===== src/rtl/serial_adder_pkg.sv =====
// ============================================================================
// serial_adder_pkg : shared state encoding and sizing helpers for serial_adder
// Rev 1.0 - initial release
// ============================================================================
`default_nettype none

package serial_adder_pkg;

   typedef enum logic [1:0] {
      IDLE = 2'd0,
      RUN  = 2'd1,
      DONE = 2'd2
   } state_t;

   // Number of RUN cycles; guarded so a bad CHUNK fails in the top-level check
   function automatic int calc_steps(input int width, input int chunk);
      return (chunk > 0) ? (width / chunk) : 1;
   endfunction

   function automatic int calc_cnt_w(input int steps);
      return (steps <= 1) ? 1 : $clog2(steps);
   endfunction

endpackage

`default_nettype wire


===== src/rtl/serial_adder_chunk_adder.sv =====
// ============================================================================
// chunk_adder : combinational CHUNK-bit ripple adder from full-adder equations
// Rev 1.0 - initial release
// ============================================================================
`default_nettype none

module chunk_adder #(
   parameter int CHUNK = 1
) (
   input  logic [CHUNK-1:0] a,
   input  logic [CHUNK-1:0] b,
   input  logic             cin,
   output logic [CHUNK-1:0] s,
   output logic             cout
);

   always_comb begin
      logic carry;
      s     = '0;
      carry = cin;
      for (int i = 0; i < CHUNK; i++) begin
         s[i]  = a[i] ^ b[i] ^ carry;
         carry = (a[i] & b[i]) | (carry & (a[i] ^ b[i]));
      end
      cout = carry;
   end

endmodule

`default_nettype wire


===== src/rtl/serial_adder.sv =====
// ============================================================================
// serial_adder : multi-cycle WIDTH-bit adder, CHUNK bits per clock, valid/ready
// Optional subtract mode enabled by macro SERIAL_ADDER_SUBTRACT_EN.
// Rev 1.0 - initial release
// ============================================================================
`default_nettype none

module serial_adder
   import serial_adder_pkg::*;
#(
   parameter int WIDTH = 8,
   parameter int CHUNK = 1
) (
   input  logic             clk,
   input  logic             rst,
   input  logic             in_valid,
   output logic             in_ready,
   input  logic [WIDTH-1:0] a,
   input  logic [WIDTH-1:0] b,
   input  logic             cin,
`ifdef SERIAL_ADDER_SUBTRACT_EN
   input  logic             sub,
`endif
   output logic             out_valid,
   input  logic             out_ready,
   output logic [WIDTH-1:0] sum,
   output logic             cout,
   output logic             busy
);

   localparam int               STEPS      = calc_steps(WIDTH, CHUNK);
   localparam int               CNT_W      = calc_cnt_w(STEPS);
   localparam logic [CNT_W-1:0] LAST_CNT   = CNT_W'(STEPS - 1);
   localparam logic [WIDTH-1:0] CHUNK_MASK = WIDTH'({CHUNK{1'b1}});

   if (WIDTH < 1 || CHUNK < 1 || (WIDTH % CHUNK) != 0) begin : g_bad_params
      $error("serial_adder: WIDTH must be >= 1 and a multiple of CHUNK >= 1");
   end

   state_t             state;
   state_t             next_state;
   logic [WIDTH-1:0]   a_r;
   logic [WIDTH-1:0]   b_r;
   logic [WIDTH-1:0]   sum_r;
   logic               carry_r;
   logic               cout_r;
   logic [CNT_W-1:0]   cnt_r;
   logic [31:0]        shamt;
   logic [CHUNK-1:0]   a_chunk;
   logic [CHUNK-1:0]   b_chunk;
   logic [CHUNK-1:0]   s_chunk;
   logic               c_out;
   logic               last;
   logic [WIDTH-1:0]   b_cap;
   logic               c_cap;

   // Subtraction is a + ~b + !cin, folded into the captured operands
`ifdef SERIAL_ADDER_SUBTRACT_EN
   assign b_cap = sub ? ~b : b;
   assign c_cap = cin ^ sub;
`else
   assign b_cap = b;
   assign c_cap = cin;
`endif

   always_comb begin
      shamt   = 32'(cnt_r) * 32'(CHUNK);
      a_chunk = CHUNK'(a_r >> shamt);
      b_chunk = CHUNK'(b_r >> shamt);
   end

   assign last = (cnt_r == LAST_CNT);

   chunk_adder #(
      .CHUNK (CHUNK)
   ) u_chunk_adder (
      .a    (a_chunk),
      .b    (b_chunk),
      .cin  (carry_r),
      .s    (s_chunk),
      .cout (c_out)
   );

   always_ff @(posedge clk or posedge rst) begin
      if (rst) begin
         state <= IDLE;
      end else begin
         state <= next_state;
      end
   end

   always_comb begin
      next_state = state;
      case (state)
         IDLE:    if (in_valid)  next_state = RUN;
         RUN:     if (last)      next_state = DONE;
         DONE:    if (out_ready) next_state = IDLE;
         default:                next_state = IDLE;
      endcase
   end

   always_ff @(posedge clk or posedge rst) begin
      if (rst) begin
         a_r     <= '0;
         b_r     <= '0;
         sum_r   <= '0;
         carry_r <= 1'b0;
         cout_r  <= 1'b0;
         cnt_r   <= '0;
      end else begin
         case (state)
            IDLE: begin
               if (in_valid) begin
                  a_r     <= a;
                  b_r     <= b_cap;
                  carry_r <= c_cap;
                  cnt_r   <= '0;
               end
            end
            RUN: begin
               sum_r   <= (sum_r & ~(CHUNK_MASK << shamt)) | (WIDTH'(s_chunk) << shamt);
               carry_r <= c_out;
               cnt_r   <= cnt_r + CNT_W'(1);
               if (last) cout_r <= c_out;
            end
            default: ;
         endcase
      end
   end

   assign in_ready  = (state == IDLE);
   assign busy      = (state == RUN);
   assign out_valid = (state == DONE);
   assign sum       = sum_r;
   assign cout      = cout_r;

endmodule

`default_nettype wire


===== config.mk =====
export PLATFORM = asap7
export DESIGN_NAME = serial_adder
export DESIGN_NICKNAME = d
export VERILOG_FILES = /design/src/rtl/serial_adder_pkg.sv /design/src/rtl/serial_adder_chunk_adder.sv /design/src/rtl/serial_adder.sv
export SDC_FILE = /design/constraint.sdc
export NUM_CORES = 1
export LEC_CHECK = 0
export ABC_AREA = 0
export BUFFER_PORTS_ARGS = -buffer_cell BUFx2_ASAP7_75t_R
export CORE_AREA = 1 1 9.6 7.7
export CORNER = TC
export DETAILED_ROUTE_END_ITERATION = 10
export DIE_AREA = 0 0 10.6 8.7
export HOLD_SLACK_MARGIN = 5.0
export PLACE_DENSITY = 0.74
export SETUP_SLACK_MARGIN = 15.0
export SLEW_MARGIN = 20
export SYNTH_ARGS = -nofsm -noshare
export SYNTH_HDL_FRONTEND = slang
export SYNTH_HIERARCHICAL = 1
export SYNTH_MINIMUM_KEEP_SIZE = 0
export SYNTH_SLANG_ARGS = --single-unit

===== constraint.sdc =====
# times in ps, capacitances in fF
create_clock -name clk -period 395 [get_ports clk]
set_input_delay 79 -clock clk [delete_from_list [all_inputs] [get_ports clk]]
set_output_delay 79 -clock clk [all_outputs]
set_load 2 [all_outputs]

==> impl_metrics.py, run 1 <==
metrics = {
    "timing": {
        "finClkSkew_ps": 5.63,
        "fin_crit_sh": 0.905,
        "max_freq_mhz": 2800,
        "rsz0062_at_grt": "no",
        "tightest_slew_ps": 94.3,
        "hold_viol": 0,
        "min_period_ps": 357,
        "maxSlewViolCount": 0,
        "setup_viol": 0,
        "final.setup.tns_ps": 0,
        "max_slew_margin": 0.705,
        "hold_slack_ps": 38.5,
        "fin_ws_ps": 37.7,
    },
    "logic_synthesis": {
        "synth_top_flop_cell": "DFFASRHQNx1",
        "ys_top_cells_by_area": "DFFASRHQNx1, OA21x2, NAND2x1",
        "syn_avg_cell_area_um2": 0.145,
        "synth_area_um2": 24.2,
        "yosys.area.top_type": "DFFASRHQNx1",
        "synth_cells": 167,
        "seq_area_frac_synth": 0.485,
        "synth_cell_type_count": 31,
        "async_flop_share": 1.00,
        "yosysWarnings": 33,
        "yosysTopAreaCellShare": 0.485,
        "synth_common_cells": "DFFASRHQNx1, OA21x2, NAND2x1, INVx1",
        "synth.most_common_cell": "DFFASRHQNx1",
        "ys_ff_latch": 31,
    },
    "clock_tree": {
        "cts_hold_buf": 0,
        "cts-root-buf": "BUFx2",
        "cts_resized": 0,
        "clockBufferDepth": 2,
        "htreeDepth": 2,
        "cts_buffers": 5,
        "postCtsSetupBuffers": 0,
        "cts_tree": "built",
        "clk_pin_slew_worst_paths_ps": 32,
        "clk_latency_ps": 52,
        "numClockSinks": 31,
    },
    "global_routing": {
        "grt_usage": 0.0628,
        "grt_pass1_vias": 1563,
        "grt-ovfl-total": 0,
        "grt_max_degree": 31,
        "grt_pass1_wl_um": 727,
    },
    "worst_setup_path": {
        "worst_path_max_delay_cell": "DFFASRHQNx1",
        "cp_max_fo": 8,
        "cp.required_ps": 429,
        "ff2ff_path_depth": 9,
        "crit_chain": "BUFx3 > INVx1 > AO211x2 > AND4x1 > AOI21x1 > FAx1 > INVx3 > OR5x1 > OA21x2",
        "rrSetupSlack_ps": 38,
        "cp-end-kind": "flop",
        "cpPeakStageDelay_ps": 65,
        "worstSetupStartpointType": "flop",
        "critPathArrivalTime_ps": 391,
        "critPathKind": "flop to flop",
    },
    "final_layout": {
        "layout.nets": 257,
        "area_growth_pct": 22.4,
        "fin_util": 0.537,
        "drive_above_1_share": 0.377,
        "antennaDiodeCount": 0,
    },
    "drt": {
        "route.detailed.drc": 0,
        "totalWireLength_um": 445,
        "viasPerCell": 5.98,
        "drtIter0Drc": 29,
        "detailroute.via_count": 1699,
        "antenna_left": 0,
        "wl_per_cell_um": 1.57,
        "dr.pass1.iters": 3,
    },
    "power_and_ir_drop": {
        "power.leakage_nw": 18.6,
        "cellPowerDensity_nw_per_um2": 18700,
        "internal_power_uw": 330,
        "power_switching_uw": 223,
        "comb_power_share": 0.562,
        "p_seq_frac": 0.348,
        "power_switching_share": 0.404,
        "peakVddDrop_v": 0.00380,
        "p_clk_frac": 0.090,
    },
    "floorplanning": {
        "die_w_um": 10.6,
        "io_pins": 33,
        "start_util": 0.439,
        "core_um2": 55.3,
        "die_h_um": 8.70,
        "placementRows": 24,
        "dieArea_um2": 92.2,
    },
    "placement": {
        "gp_congestion": 0.523,
        "dp_hpwl_um": 347,
        "preCtsSetupSlack_ps": 44.9,
        "portBuffers": 32,
    },
    "outcome": {
        "status": "finished clean",
    },
    "worst_hold_path": {
        "hp-class": "input port to asynchronous set/reset pin",
    },
    "flow_run": {
        "maxCapViolCount": 0,
    },
}
-- power groups by stage --
stage | Clock [mW] | Sequential, mW | Combinational [mW]
after floorplan | 0 | 0.191 | 0.275
after global placement | 0 | 0.197 | 0.309
after detailed placement | 0 | 0.196 | 0.312
after CTS | 0.0506 | 0.193 | 0.313
after global routing | 0.0534 | 0.195 | 0.327
final | 0.0498 | 0.193 | 0.311
-- layout by cell type (no fill, tap or decap), drive strengths merged, types with 4 or more instances in the layout --
| cell | netlist | layout |
|---|---|---|
| NAND2 | 24 | 24 |
| AND2 | 9 | 9 |
| OA21 | 25 | 25 |
| BUF | 9 | 46 |
| INV | 23 | 25 |
| AND3 | 4 | 4 |
| TIEHI | 1 | 31 |
| OR3 | 6 | 6 |
| NOR2 | 4 | 4 |
| DFFASRHQN | 31 | 31 |
| AO21 | 9 | 9 |
-- layer usage --
| layer | routed length, µm | global-route usage | vias up | part of all wire |
|---|---|---|---|---|
| M7 | 0 | 0 | - | 0 |
| M6 | 0 | 0 | 0 | 0 |
| M5 | 16 | 0.0256 | 0 | 0.036 |
| M4 | 54 | 0.0319 | 16 | 0.12 |
| M3 | 196 | 0.105 | 92 | 0.44 |
| M2 | 178 | 0.150 | 931 | 0.40 |
| M1 | - | - | 660 | - |
-- state kept, by name (all words and copies together), names as in the netlist --
name,count
cnt_r,3
sum,8
a_r,8
b_r,8
state,2
carry_r,1
cout,1
-- worst paths after layout --
check	startpoint	end
worst max-delay path	cnt_r[1]$_DFFE_PP0P_	sum[0]$_DFFE_PP0P_
worst min-delay path	rst	b_r[3]$_DFFE_PP0P_
worst max register to register	cnt_r[1]$_DFFE_PP0P_	sum[0]$_DFFE_PP0P_
worst min register to register	a_r[5]$_DFFE_PP0P_	a_r[5]$_DFFE_PP0P_
max in group asynchronous	rst	sum[4]$_DFFE_PP0P_
min in group clk	a[4]	a_r[4]$_DFFE_PP0P_
-- worst max-delay path: cells and delay by family (launching register included) --
family / cells / cell delay, ps
adders and majority gates: 1 / 65
and+or+nand+nor: 2 / 59
DFF: 1 / 65
buffers and inverters: 3 / 81
AOI/OAI and AO/OA: 3 / 69
-- kinds of logic (layout without fill, tap and decap cells) --
family,after synthesis,count (layout),synth area share
flops,31,31,0.485
other cells,1,31,0.00180
buf+inv,32,71,0.0860
compound gates,48,48,0.218
simple gates,54,54,0.201
fa+ha+maj,1,1,0.00842
-- stage by stage --
step                power [mW]  cell area [µm²]  instances
global route             0.576             29.7        284
floorplan                0.466             25.6        197
finish                   0.554             29.7        284
global placement         0.506             28.8        274
detailed placement       0.508             29.1        276
CTS                      0.557             29.7        284
-- layout make-up --
| cell class | count | area (µm²) |
|---|---|---|
| clock buffers | 6 | 0.437 |
| clock inverters | 2 | 0.146 |
| fillers | 312 | 25.6 |
| inverters | 23 | 1.08 |
| multi-input cells | 103 | 10.4 |
| flip-flops and latches | 31 | 11.8 |
| well taps | 48 | 1.40 |
| tie cells | 31 | 1.36 |
| repair buffers | 40 | 3.15 |
Power figures use the tool's default switching activity.
==> run 2: changes to the inputs <==
--- a/config.mk
+++ b/config.mk
@@ -13,6 +13,7 @@
 export DIE_AREA = 0 0 10.6 8.7
 export HOLD_SLACK_MARGIN = 5.0
 export PLACE_DENSITY = 0.74
+export REMOVE_ABC_BUFFERS = 1
 export SETUP_SLACK_MARGIN = 15.0
 export SLEW_MARGIN = 20
 export SYNTH_ARGS = -nofsm -noshare
==> impl_metrics.py, run 2 (synthesis gave the netlist of run 1 again) <==
metrics = {
    "placement": {
        "gp_congestion": 0.542,
        "dp_hpwl_um": 346,
        "portBuffers": 32,
    },
    "floorplanning": {
        "die_w_um": 10.6,
        "placementRows": 24,
        "start_util": 0.439,
        "core_um2": 55.3,
        "die_h_um": 8.70,
        "dieArea_um2": 92.2,
        "io_pins": 33,
    },
    "worst_setup_path": {
        "critPathArrivalTime_ps": 398,
        "cpPeakStageDelay_ps": 70,
        "cp-end-kind": "flop",
        "critPathKind": "flop to flop",
        "crit_chain": "BUFx3 > NOR2x1 > INVx1 > OA222x2 > AOI21x1 > FAx1 > INVx3 > OR5x1 > OA21x2",
        "cp.required_ps": 430,
        "worst_path_max_delay_cell": "DFFASRHQNx1",
        "worstSetupStartpointType": "flop",
        "cp_max_fo": 14,
    },
    "timing": {
        "min_period_ps": 364,
        "max_slew_margin": 0.536,
        "setup_viol": 0,
        "finClkSkew_ps": 4.33,
        "max_freq_mhz": 2750,
        "rsz0062_at_grt": "no",
        "tightest_slew_ps": 148,
        "hold_slack_ps": 45.0,
        "final.setup.tns_ps": 0,
        "fin_crit_sh": 0.921,
        "hold_viol": 0,
        "maxSlewViolCount": 0,
    },
    "clock_tree": {
        "cts_tree": "built",
        "numClockSinks": 31,
        "cts_resized": 0,
        "cts_buffers": 5,
        "clk_pin_slew_worst_paths_ps": 31,
        "htreeDepth": 2,
        "cts-root-buf": "BUFx2",
        "clk_latency_ps": 51,
        "cts_hold_buf": 0,
        "clockBufferDepth": 2,
        "postCtsSetupBuffers": 0,
    },
    "power_and_ir_drop": {
        "power.leakage_nw": 18.7,
        "cellPowerDensity_nw_per_um2": 19100,
        "p_total_uw": 566,
        "peakVddDrop_v": 0.00405,
    },
    "outcome": {
        "status": "finished clean",
    },
    "drt": {
        "detailroute.via_count": 1686,
        "antenna_left": 0,
        "dr.pass1.iters": 3,
        "totalWireLength_um": 444,
        "route.detailed.drc": 0,
        "drtIter0Drc": 48,
        "wl_per_cell_um": 1.57,
        "viasPerCell": 5.98,
    },
    "final_layout": {
        "area_growth_pct": 22.4,
        "layout_common_cells": "BUFx2, DFFASRHQNx1, TIEHIx1",
        "layout_commonest_cell": "BUFx2",
        "regArea_um2": 11.8,
        "fill_cells": 308,
        "fin_util": 0.537,
        "multi_input_area_um2": 10.4,
        "drive_above_1_share": 0.372,
        "antennaDiodeCount": 0,
        "layout.nets": 255,
    },
    "flow_run": {
        "maxCapViolCount": 0,
    },
    "worst_hold_path": {
        "hp-class": "input port to flop",
    },
    "global_routing": {
        "grt_pass1_vias": 1571,
        "grt_usage": 0.0633,
        "grt_pass1_wl_um": 741,
        "grt-ovfl-total": 0,
        "grt_max_degree": 18,
    },
}
==> run 2: critical path, delay by kind of cell (launching register included) <==
| family | cells | cell delay (ps) |
|---|---|---|
| compound gates | 3 | 71 |
| flops | 1 | 70 |
| simple gates | 2 | 57 |
| buf+inv | 3 | 83 |
| fa+ha+maj | 1 | 64 |
==> run 2: worst paths after layout <==
path	from	end	slack (ps)	cells after the start
min	b[1]	b_r[1]$_DFFE_PP0P_	45	2
max	cnt_r[1]$_DFFE_PP0P_	sum[0]$_DFFE_PP0P_	31	9
min reg2reg	sum[3]$_DFFE_PP0P_	sum[3]$_DFFE_PP0P_	68	2
max in group asynchronous	rst	cnt_r[2]$_DFFE_PP0P_	253	3
min in group asynchronous	rst	b_r[1]$_DFFE_PP0P_	51	2
max reg2reg	cnt_r[1]$_DFFE_PP0P_	sum[0]$_DFFE_PP0P_	31	9
==> run 2: report_power, final <==
group | total, mW | internal, mW | switching, mW | leakage, nW
clock network | 0.0633 | 0.0309 | 0.0324 | 0.921
logic | 0.308 | 0.152 | 0.156 | 12.1
registers | 0.195 | 0.159 | 0.0353 | 5.67
total | 0.566 | 0.342 | 0.224 | 18.7
==> run 2: layout make-up <==
type / count / share of cell area
flip-flops and latches: 31 / 0.396
multi-input cells: 103 / 0.349
repair buffers: 38 / 0.0983
well taps: 48 / 0.0472
tie cells: 31 / 0.0457
inverters: 23 / 0.0364
clock buffers: 7 / 0.0241
clock inverters: 1 / 0.00295
==> run 2: stage by stage <==
step	setup WS, ps	instances	area, µm²
2_1_floorplan	10.6	188	24.6
6_report	31.3	282	29.7
3_5_place_dp	38.5	274	28.9
5_1_grt	23.4	282	29.7
3_3_place_gp	42.8	274	28.9
4_1_cts	34.0	282	29.7
==> run 2: routing by layer <==
layer / GRT usage / up-vias / wire, µm
M1: - / 656 / -
M2: 0.155 / 916 / 185
M3: 0.109 / 94 / 201
M4: 0.0324 / 20 / 45
M7: 0 / - / 0
M6: 0 / 0 / 0
M5: 0.0169 / 0 / 11
==> run 3: changes to the inputs <==
--- a/config.mk
+++ b/config.mk
@@ -7,12 +7,12 @@
 export LEC_CHECK = 0
 export ABC_AREA = 0
 export BUFFER_PORTS_ARGS = -buffer_cell BUFx2_ASAP7_75t_R
-export CORE_AREA = 1 1 9.6 7.7
+export CORE_AREA = 1 1 8.7 7
 export CORNER = TC
 export DETAILED_ROUTE_END_ITERATION = 10
-export DIE_AREA = 0 0 10.6 8.7
+export DIE_AREA = 0 0 9.7 8
 export HOLD_SLACK_MARGIN = 5.0
-export PLACE_DENSITY = 0.74
+export PLACE_DENSITY = 0.87
 export REMOVE_ABC_BUFFERS = 1
 export SETUP_SLACK_MARGIN = 15.0
 export SLEW_MARGIN = 20
==> impl_metrics.py, run 3 (synthesis gave the netlist of run 1 again) <==
metrics = {
    "timing": {
        "finClkSkew_ps": 4.41,
        "min_period_ps": 367,
        "max_slew_margin": 0.561,
        "fin_crit_sh": 0.928,
        "fin_ws_ps": 28.4,
        "tightest_slew_ps": 140,
        "hold_viol": 0,
        "setup_viol": 0,
        "rsz0062_at_grt": "no",
        "max_freq_mhz": 2730,
        "final.setup.tns_ps": 0,
        "maxSlewViolCount": 0,
    },
    "clock_tree": {
        "clk_latency_ps": 51,
        "clk_pin_slew_worst_paths_ps": 30,
        "cts_hold_buf": 0,
        "cts_resized": 0,
        "clockBufferDepth": 2,
        "cts_buffers": 5,
        "htreeDepth": 2,
        "cts-root-buf": "BUFx2",
        "cts_tree": "built",
        "numClockSinks": 31,
    },
    "worst_setup_path": {
        "cp.required_ps": 430,
        "critPathArrivalTime_ps": 401,
        "ff2ff_path_depth": 8,
        "cp-end-kind": "flop",
        "worstSetupStartpointType": "flop",
        "critPathKind": "flop to flop",
        "cp_max_fo": 8,
    },
    "outcome": {
        "status": "finished clean",
    },
    "worst_hold_path": {
        "hp-class": "input port to flop",
        "min_path_cells": 3,
    },
    "floorplanning": {
        "io_pins": 33,
        "dieArea_um2": 77.6,
        "core_um2": 43.5,
        "die_h_um": 8,
        "die_w_um": 9.70,
        "placementRows": 21,
        "start_util": 0.558,
    },
    "placement": {
        "dp_hpwl_um": 313,
        "gp_congestion": 0.507,
        "preCtsSetupSlack_ps": 32.4,
        "portBuffers": 32,
    },
    "final_layout": {
        "antennaDiodeCount": 0,
        "layout_commonest_cell": "BUFx2",
        "layout_common_cells": "BUFx2, DFFASRHQNx1, TIEHIx1",
        "drive_above_1_share": 0.373,
        "fill_cells": 231,
        "layout.nets": 254,
        "area_growth_pct": 21.0,
    },
    "global_routing": {
        "grt_pass1_wl_um": 710,
        "grt_usage": 0.0685,
        "grt-ovfl-total": 0,
        "grt_pass1_vias": 1633,
        "grt_max_degree": 32,
    },
    "drt": {
        "antenna_left": 0,
        "detailroute.via_count": 1701,
        "drtIter0Drc": 25,
        "viasPerCell": 6.19,
        "wl_per_cell_um": 1.49,
        "totalWireLength_um": 410,
        "route.detailed.drc": 0,
        "dr.pass1.iters": 4,
    },
    "power_and_ir_drop": {
        "cellPowerDensity_nw_per_um2": 19100,
        "peakVddDrop_v": 0.00632,
        "power.leakage_nw": 18.5,
    },
    "flow_run": {
        "maxCapViolCount": 0,
    },
}
-- run 3: cell count changes in the layout (fill, tap and decap cells not counted), sizes merged --
cell | before | now
INV | 24 | 23
-- run 3: worst max-delay path, cell delays in order, from the launching register on --
cell and delay [ps]:
DFFASRHQNx1 85, INVx1 33, OA211x2 47, OR3x1 29, OA21x2 21, FAx1 60
INVx3 26, OR5x1 27, OA21x2 21
-- run 3: power by group --
part | switching [mW] | internal [mW] | total (mW)
Combinational | 0.151 | 0.152 | 0.303
Clock | 0.0306 | 0.0283 | 0.0589
Sequential | 0.0397 | 0.160 | 0.199
Total | 0.221 | 0.340 | 0.561
-- run 3: area by class of cell --
class | instances | area, µm² | share of cell area
multi-input cells | 103 | 10.4 | 0.353
tie cells | 31 | 1.36 | 0.0462
clock buffers | 8 | 0.714 | 0.0244
well taps | 42 | 1.22 | 0.0417
repair buffers | 37 | 2.83 | 0.0964
inverters | 23 | 1.09 | 0.0373
flip-flops and latches | 31 | 11.8 | 0.401
-- run 3: final timing paths --
kind,slack [ps],start,to
setup / recovery,28,cnt_r[0]$_DFFE_PP0P_,sum[0]$_DFFE_PP0P_
hold / removal,47,out_ready,state[1]$_DFFE_PP0P_
setup reg to reg,28,cnt_r[0]$_DFFE_PP0P_,sum[0]$_DFFE_PP0P_
hold reg to reg,69,sum[3]$_DFFE_PP0P_,sum[3]$_DFFE_PP0P_
max in group asynchronous,308,rst,b_r[6]$_DFFE_PP0P_
min in group asynchronous,53,rst,cout$_DFFE_PP0P_
-- run 3: repair_timing --
action,4_1_cts,5_1_grt
setup endpoints to repair,0,1
hold endpoints to repair,0,0
setup buffers,0,1
-- run 3: per-layer routing --
| layer | wire (µm) | vias to the layer above | global-route usage |
|---|---|---|---|
| M1 | - | 654 | - |
| M7 | 0 | - | 0 |
| M4 | 45 | 19 | 0.0336 |
| M3 | 186 | 115 | 0.127 |
| M2 | 163 | 913 | 0.155 |
| M5 | 15 | 0 | 0.0237 |
| M6 | 0 | 0 | 0 |
-- run 3: through the flow --
step                area (µm²)  utilization  hold WS, ps  cells  power [mW]
floorplan                 24.6            -         67.6    188       0.448
global placement          28.5        0.656         70.0    266       0.499
detailed placement        28.5        0.656         71.5    266       0.503
CTS                       29.2        0.672         46.0    274       0.560
global route              29.3        0.675         42.8    275       0.584
finish                    29.3        0.675         46.5    275       0.561
